$ cat src/rtl/ret_int_fsm.sv
// RET / RTI / interrupt-entry sequencer: stalls decode, injects stack push/pop
// micro-ops, gathers popped words and finishes with a one-cycle PC redirect.
module ret_int_fsm #(
  parameter logic [15:0] POP_PC_HIGH_OP  = 16'b0110000000001010,
  parameter logic [15:0] POP_PC_LOW_OP   = 16'b0110000000001011,
  parameter logic [15:0] POP_FLAGS_OP    = 16'b0110000000001100,
  parameter logic [15:0] PUSH_PC_LOW_OP  = 16'b0110000000001000,
  parameter logic [15:0] PUSH_PC_HIGH_OP = 16'b0110000000001001,
  parameter logic [15:0] PUSH_FLAGS_OP   = 16'b0110000000001101,
  parameter logic [15:0] NOP_OP          = 16'h0000,
  parameter logic [31:0] INT_VECTOR      = 32'h0000_0002
) (
  input  logic        i_clk,
  input  logic        i_rst_n,
  input  logic        i_ret,
  input  logic        i_rti,
  input  logic        i_int_req,
  input  logic        i_call_active,
  input  logic [31:0] i_pc_in,
  input  logic [3:0]  i_flags_in,
  input  logic        i_pop_valid,
  input  logic [15:0] i_pop_data,
  output logic [15:0] o_inj_op,
  output logic        o_inj_valid,
  output logic [15:0] o_inj_data,
  output logic        o_stall,
  output logic [31:0] o_pc_out,
  output logic        o_change_pc,
  output logic [3:0]  o_flags_out,
  output logic        o_flags_load,
  output logic        o_int_ack
);

  typedef enum logic [3:0] {
    S_IDLE, S_POP_HI, S_WAIT_HI, S_POP_LO, S_WAIT_LO, S_POP_FL, S_WAIT_FL,
    S_INT_FL, S_INT_LO, S_INT_HI, S_JUMP, S_INT_JUMP
  } state_t;

  state_t      r_state;
  logic        r_is_rti;
  logic [31:0] r_save_pc;
  logic [3:0]  r_save_flags;
  logic [15:0] r_inj_op;
  logic        r_inj_valid;
  logic [15:0] r_inj_data;
  logic        r_stall;
  logic [31:0] r_pc_out;
  logic        r_change_pc;
  logic [3:0]  r_flags_out;
  logic        r_flags_load;
  logic        r_int_ack;

  // Outputs are registered together with the next state, so each output
  // reflects the state being entered on this edge.
  always_ff @(posedge i_clk or negedge i_rst_n) begin
    if (!i_rst_n) begin
      r_state      <= S_IDLE;
      r_is_rti     <= 1'b0;
      r_save_pc    <= '0;
      r_save_flags <= '0;
      r_inj_op     <= NOP_OP;
      r_inj_valid  <= 1'b0;
      r_inj_data   <= '0;
      r_stall      <= 1'b0;
      r_pc_out     <= '0;
      r_change_pc  <= 1'b0;
      r_flags_out  <= '0;
      r_flags_load <= 1'b0;
      r_int_ack    <= 1'b0;
    end else begin
      r_inj_op     <= NOP_OP;
      r_inj_valid  <= 1'b0;
      r_inj_data   <= '0;
      r_change_pc  <= 1'b0;
      r_flags_load <= 1'b0;
      r_int_ack    <= 1'b0;
      r_stall      <= 1'b1;
      case (r_state)
        S_IDLE: begin
          if (i_rti || i_ret) begin
            r_state     <= S_POP_HI;
            r_is_rti    <= i_rti;
            r_inj_op    <= POP_PC_HIGH_OP;
            r_inj_valid <= 1'b1;
          end else if (i_int_req && !i_call_active) begin
            r_state      <= S_INT_FL;
            r_save_pc    <= i_pc_in;
            r_save_flags <= i_flags_in;
            r_inj_op     <= PUSH_FLAGS_OP;
            r_inj_valid  <= 1'b1;
            r_inj_data   <= {12'b0, i_flags_in};
          end else begin
            r_stall <= 1'b0;
          end
        end
        S_POP_HI: r_state <= S_WAIT_HI;
        S_WAIT_HI: begin
          if (i_pop_valid) begin
            r_pc_out[31:16] <= i_pop_data;
            r_state         <= S_POP_LO;
            r_inj_op        <= POP_PC_LOW_OP;
            r_inj_valid     <= 1'b1;
          end
        end
        S_POP_LO: r_state <= S_WAIT_LO;
        S_WAIT_LO: begin
          if (i_pop_valid) begin
            r_pc_out[15:0] <= i_pop_data;
            if (r_is_rti) begin
              r_state     <= S_POP_FL;
              r_inj_op    <= POP_FLAGS_OP;
              r_inj_valid <= 1'b1;
            end else begin
              r_state     <= S_JUMP;
              r_change_pc <= 1'b1;
            end
          end
        end
        S_POP_FL: r_state <= S_WAIT_FL;
        S_WAIT_FL: begin
          if (i_pop_valid) begin
            r_flags_out  <= i_pop_data[3:0];
            r_flags_load <= 1'b1;
            r_state      <= S_JUMP;
            r_change_pc  <= 1'b1;
          end
        end
        // Push order flags, PC low, PC high leaves PC high on the stack top.
        S_INT_FL: begin
          r_state     <= S_INT_LO;
          r_inj_op    <= PUSH_PC_LOW_OP;
          r_inj_valid <= 1'b1;
          r_inj_data  <= r_save_pc[15:0];
        end
        S_INT_LO: begin
          r_state     <= S_INT_HI;
          r_inj_op    <= PUSH_PC_HIGH_OP;
          r_inj_valid <= 1'b1;
          r_inj_data  <= r_save_pc[31:16];
        end
        S_INT_HI: begin
          r_state     <= S_INT_JUMP;
          r_pc_out    <= INT_VECTOR;
          r_change_pc <= 1'b1;
          r_int_ack   <= 1'b1;
        end
        S_JUMP, S_INT_JUMP: begin
          r_state <= S_IDLE;
          r_stall <= 1'b0;
        end
        default: begin
          r_state <= S_IDLE;
          r_stall <= 1'b0;
        end
      endcase
    end
  end

  assign o_inj_op     = r_inj_op;
  assign o_inj_valid  = r_inj_valid;
  assign o_inj_data   = r_inj_data;
  assign o_stall      = r_stall;
  assign o_pc_out     = r_pc_out;
  assign o_change_pc  = r_change_pc;
  assign o_flags_out  = r_flags_out;
  assign o_flags_load = r_flags_load;
  assign o_int_ack    = r_int_ack;

endmodule

$ cat config.mk
export PLATFORM = asap7
export DESIGN_NAME = ret_int_fsm
export DESIGN_NICKNAME = d
export VERILOG_FILES = /design/src/rtl/ret_int_fsm.sv
export SDC_FILE = /design/constraint.sdc
export NUM_CORES = 1
export LEC_CHECK = 0
export BUFFER_PORTS_ARGS = -buffer_cell BUFx2_ASAP7_75t_R
export CAP_MARGIN = 20
export CELL_PAD_IN_SITES_DETAIL_PLACEMENT = 2
export CELL_PAD_IN_SITES_GLOBAL_PLACEMENT = 2
export CORE_MARGIN = 2
export CORE_UTILIZATION = 37
export CORNER = WC
export CTS_BUF_LIST = BUFx8_ASAP7_75t_R
export DETAILED_ROUTE_END_ITERATION = 10
export PLACE_DENSITY = 0.9
export SYNTH_ARGS = -nofsm -noshare
export SYNTH_HDL_FRONTEND = slang
export SYNTH_SLANG_ARGS = --single-unit
$ cat constraint.sdc
# times in ps, capacitances in fF
create_clock -name i_clk -period 870 [get_ports i_clk]
set_clock_uncertainty 20 [all_clocks]
set_input_delay 261 -clock i_clk [delete_from_list [all_inputs] [get_ports i_clk]]
set_output_delay 261 -clock i_clk [all_outputs]
set_load 2 [all_outputs]
==> out/qor.txt, run 1 <==
DRT iter0 DRCs -> 95
drt drc -> 0
initial core utilization -> 38.36%
Peak VDD IR -> 1.325 mV
Die ar. -> 301.3 um2
Worst-Margin Slew -> 287.5 ps
Final setup viols -> 0
post-synthesis instance area -> 66.03 um2
synth unique cells -> 31
total wire length -> 1672 um
GRT Overall Usage -> 6.699%
RSZ-0062 raised after global routing -> no
vias -> 4562
final slew viol count -> 0
CP Max Fanout -> 18
Slew Limit Headroom -> 10.16%
# clock sinks -> 97
Clock transition at path regs -> 28 ps
core footprint -> 172.2 um2
hold_ws -> 61.18 ps
clock root buffer -> BUFx8
fill cell count -> 1133
pin count of the biggest net entering global routing -> 71
CTS tree -> built
PortBufs -> 121
Cells after Synth -> 434
Most used DFF post-synth -> DFFASRHQNx1
maxcap violations -> 0
routed len/inst -> 2.316 um
Worst setup SP type -> flip-flop
share of layout cells above drive strength 1 -> 29.23%
synthesized area per cell -> 0.1521 um2
Synth Register Bits -> 97
CTS H-tree lvls -> 3
area occupied by multi-input gates -> 20.97 um2
post-CTS sizing -> 0
pwr dens -> 5800 mW/mm2
FP Rows -> 48
Area growth, synth to finish -> 21.13%
Antenna Nets Post-Route -> 0
reg2reg path depth -> 5
Util after Layout -> 46.46%
most frequent cells in the layout -> BUFx2, DFFASRHQNx1, TIEHIx1, INVx1, AO21x1
total CTS buffers -> 9
commonest non-fill, non-tap cell in the layout -> BUFx2
status -> finished clean
Post-CTS Setup Bufs -> 0
Hold-fix buffers, CTS -> 0
worst hold path type -> flip-flop to flip-flop
fmax -> 1601 MHz
final hold vios -> 0
Register Area -> 36.77 um2
Crit. End Element -> flip-flop
crit path kind -> flip-flop to flip-flop
DIE WIDTH -> 17.36 um
total grt overflow -> 0
Die Y -> 17.36 um
P_leak -> 702.4 nW
min cycle time layout -> 624.7 ps
first-pass GRT wire length -> 2563 um
Tot Pwr -> 0.4639 mW
Pre-antenna DRT Iters -> 3
I/O Pins -> 132
worst path arrival time -> 654 ps
nets -> 681
DP HPWL -> 1267 um
Routability Congestion -> 0.5334
vias in the first global route -> 4586
sequential area share after synthesis -> 55.69%
Clk Latency, worst-skew pair -> 78 ps
setup TNS -> 0 ps
Final period util -> 71.81%
ys async rst share -> 100.0%
via/cell ratio -> 6.319
Worst Hold Depth -> 1
Max Buffers Root-to-Sink -> 2
number of diodes -> 0
worst endpoint required time -> 899 ps
Syn. warnings -> 1
-- metal layers --
layer  vias up  routed length (um)  GRT usage [%]
M3         233                 827          13.86
M5           4                 139          3.640
M1        1660                   -              -
M6           0                   0              0
M4         111                 132          2.653
M2        2554                 572          12.64
M7           -                   0              0
-- final timing paths --
kind / startpoint / to / slack (ps)
min reg2reg: r_save_pc[29] / o_inj_data[13] / 61
min in group asynchronous: i_rst_n / o_pc_out[8] / 186
max in group asynchronous: i_rst_n / o_pc_out[11] / 420
max reg2reg: r_state[2] / o_pc_out[26] / 245
max: r_state[2] / o_pc_out[26] / 245
min: r_save_pc[29] / o_inj_data[13] / 61
-- power breakdown --
group | switching [mW] | internal, mW | total, mW
registers | 0.0369 | 0.167 | 0.204
clock network | 0.0350 | 0.0353 | 0.0703
logic | 0.0935 | 0.0959 | 0.190
total | 0.165 | 0.298 | 0.464
-- through the flow --
stage / instances / area (um2) / setup WS [ps]
3_3_place_gp: 707 / 77.73 / 242.5
6_report: 722 / 79.99 / 245.3
5_1_grt: 722 / 79.99 / 225.5
3_5_place_dp: 707 / 77.73 / 235.6
2_1_floorplan: 539 / 70.63 / 330.8
4_1_cts: 722 / 79.99 / 253.2
-- layout make-up --
cell class	instances	share of cell area [%]
flip-flops and latches	97	45.97
multi-input cells	209	26.21
repair buffers	127	11.74
tie cells	107	5.851
inverters	71	3.901
well taps	96	3.500
clock buffers	11	2.406
clock inverters	4	0.4192
-- cells in the mapped netlist, types with 2 or more instances --
cell type,number,share of area (%)
AND2x2,6,0.79
AND3x1,2,0.26
AND4x1,3,0.46
AND5x1,14,2.5
AO21x1,59,7.8
AOI21x1,3,0.53
BUFx12f,3,1.2
BUFx2,31,3.4
BUFx3,17,2.3
BUFx6f,3,0.66
DFFASRHQNx1,97,56
INVx1,70,4.6
NAND2x1,19,2.5
NOR2x1,37,4.9
OA211x2,18,3.2
OA21x2,7,1.1
OAI21x1,4,0.71
OAI22x1,16,3.5
OR2x2,6,0.79
OR3x1,4,0.53
OR4x1,5,0.77
-- cell families (layout without fill, tap and decap cells) --
kind of cell	count (synthesis)	count (layout)	synth area share, %
compound gates	109	109	17.40
simple gates	99	99	14.11
other cells	2	107	0.1325
xor+xnor	1	1	0.2429
flops	97	97	55.69
buf+inv	126	213	12.43
-- sequential cells by signal (all words and copies together) (netlist names) --
signal and flops:
o_change_pc 1, o_inj_op 4, o_pc_out 32, o_flags_out 4
o_stall 1, r_is_rti 1, r_state 4, r_save_pc 32
o_inj_data 16, o_int_ack 1, o_flags_load 1
-- worst max-delay path: stages (launching register included) --
cell         delay, ps
DFFASRHQNx1        155
INVx1              133
OR4x1              135
BUFx3               79
NAND2x1             27
OA211x2             41
No activity file was read; power rests on OpenSTA's default activity.
==> run 2: changes to the inputs <==
CORE_UTILIZATION = 33   (was 37)
PLACE_DENSITY = 0.85   (was 0.9)
clock period = 530 ps   (was 870 ps; I/O delays follow)
==> run 2 against run 1 <==
- non-clock buffer count rose by 8
- sequential share of layout area fell by 0.55 points
- cell count rose by 2.1%
- routed wire length rose by 3.4%
- clock power rose by 65%
- worst hold slack improved by 2.7 ps
- critical path depth did not move
==> out/qor.txt, run 2 (same netlist as run 1, synthesis figures left out) <==
reg2reg path depth -> 5 (unchanged)
CTS H-tree lvls -> 3 (unchanged)
DRT iter0 DRCs -> 95 (unchanged)
I/O Pins -> 132 (unchanged)
Clk Latency, worst-skew pair -> 79 ps (about the same)
Area growth, synth to finish -> 22.61%
Routability Congestion -> 0.5468 (+2.5%)
M2 wire length -> 597 um (+4.4%)
initial core utilization -> 34.16% (-4.2 points)
r2r setup slk -> 36 ps (-209 ps)
vias in the first global route -> 4625 (+0.85%)
PortBufs -> 121 (unchanged)
M3 WL post-DR -> 871 um (+5.3%)
Layout Cells excl Fill -> 737 (+2.1%)
DIE WIDTH -> 18.15 um (+4.5%)
Die Y -> 18.15 um (+4.5%)
pre-CTS WS -> 47.74 ps (-187.9 ps)
CP Max Fanout -> 47 (+29)
Hold-fix buffers, CTS -> 0 (unchanged)
drt drc -> 0 (unchanged)
share of layout cells above drive strength 1 -> 30.24% (+1.0 points)
Register Area -> 36.77 um2 (unchanged)
worst hold path type -> flip-flop to flip-flop
maxcap violations -> 0 (unchanged)
M4 WL -> 145 um (+9.8%)
hold_ws -> 63.85 ps (+2.671 ps)
nets -> 689 (+1.2%)
number of diodes -> 0 (unchanged)
Crit. End Element -> flip-flop
min cycle time layout -> 494.2 ps (-130.5 ps)
grt M4 use -> 2.539% (-0.11 points)
Max Buffers Root-to-Sink -> 2 (unchanged)
Worst Path Buf+Inv -> 1 (-1)
GRT Overall Usage -> 6.337% (-0.36 points)
first-pass GRT wire length -> 2610 um (+1.8%)
Antenna Nets Post-Route -> 0 (unchanged)
final hold vios -> 0 (unchanged)
Post-CTS Setup Bufs -> 0 (unchanged)
Worst Hold Depth -> 1 (unchanged)
FP Rows -> 51 (+6.3%)
fmax -> 2023 MHz (+26%)
placed insts -> 721 (+2.0%)
Power Internal -> 0.4891 mW (+64%)
net switching power -> 0.2781 mW (+68%)
placed cell area -> 78.70 um2 (+1.3%)
worst reg2reg endpoint -> r_save_pc[25]
pin count of the biggest net entering global routing -> 48 (-32%)
Clock transition at path regs -> 29 ps (about the same)
switching share of total power -> 36.22% (+0.57 points)
critical hold path startpoint -> r_save_pc[12]
DP HPWL -> 1349 um (+6.5%)
crit path kind -> flip-flop to flip-flop
RSZ-0062 raised after global routing -> no
setup TNS -> 0 ps (unchanged)
Tot Pwr -> 0.7679 mW (+66%)
Worst setup SP type -> flip-flop
total grt overflow -> 0 (unchanged)
GR Util M3 -> 13.35% (-0.51 points)
CTS tree -> built
M2 Use GR -> 12.29% (-0.35 points)
crit-path cells -> AND4x2 > AND4x1 > BUFx6f > NOR2x1 > AO21x1
Util after Layout -> 41.88% (-4.6 points)
Die ar. -> 329.2 um2 (+9.3%)
total CTS buffers -> 9 (unchanged)
slowest CP cell -> DFFASRHQNx1
Worst-Margin Slew -> 187.5 ps (-100.0 ps)
post-CTS sizing -> 0 (unchanged)
Comb power frac -> 41.8% (+0.9 points)
Peak VDD IR -> 2.158 mV (+63%)
P_leak -> 719.2 nW (+2.4%)
routed len/inst -> 2.346 um (+1.3%)
area occupied by multi-input gates -> 20.97 um2 (unchanged)
Final period util -> 93.25% (+21 points)
final slew viol count -> 0 (unchanged)
Hold Path Sink -> o_inj_data[12]
pwr dens -> 9485 mW/mm2 (+64%)
clock root buffer -> BUFx8
fill cell count -> 1182 (+4.3%)
commonest non-fill, non-tap cell in the layout -> BUFx2
Final Cell Area -> 80.96 um2 (+1.2%)
total wire length -> 1729 um (+3.4%)
Worst R2R Start -> r_state[3]
worst path arrival time -> 546 ps (-108 ps)
part of the power in the clock network -> 15.1% (about the same)
status -> finished clean
Slew Limit Headroom -> 41.42% (+31 points)
via/cell ratio -> 6.220 (-1.6%)
Final setup viols -> 0 (unchanged)
Top Family by Delay on Critical Path -> simple AND/OR/NAND/NOR gates
worst endpoint required time -> 582 ps (-317 ps)
Final WS setup -> 35.78 ps (-209.5 ps)
slowest stage delay, CP -> 147 ps (-9 ps)
layer with the highest usage -> M3
core footprint -> 193.3 um2 (+12%)
Pre-antenna DRT Iters -> 4 (+1)
most frequent cells in the layout -> BUFx2, DFFASRHQNx1, TIEHIx1, INVx1, AO21x1
vias -> 4584 (+0.48%)
sequential share of power -> 43.1% (-0.8 points)
# clock sinks -> 97 (unchanged)
==> run 2: how the worst max path moves through the flow <==
stage,from,end,slack (ps),cells past startpoint
after floorplan,i_pop_valid,o_pc_out[30],93,6
after global placement,r_state[3],o_inj_data[1],56,4
after detailed placement,r_state[3],r_save_pc[20],48,5
after CTS,r_state[3],r_save_pc[24],44,5
after global routing,r_state[3],r_save_pc[8],22,5
final,r_state[3],r_save_pc[25],36,5
==> run 2: cell type report <==
cell class	count	share of cell area (%)
Timing Repair Buffer	135	12.59
Tie cell	107	5.781
Clock buffer	10	2.161
Multi-Input combinational cell	209	25.90
Inverter	71	3.854
Sequential cell	97	45.42
Clock inverter	6	0.6303
Tap cell	102	3.674
==> run 2: power groups by stage <==
stage	Clock, mW	Sequential (mW)	Combinational (mW)
6_report	0.116	0.331	0.321
5_1_grt	0.123	0.335	0.341
4_1_cts	0.118	0.331	0.326
3_5_place_dp	0	0.335	0.325
3_3_place_gp	0	0.332	0.316
2_1_floorplan	0	0.321	0.270
==> run 2: layer usage <==
metal / vias up / share of wire, %
M2: 2533 / 35
M6: 0 / 0
M5: 0 / 6.7
M7: - / 0
M1: 1677 / -
M4: 108 / 8.4
M3: 266 / 50
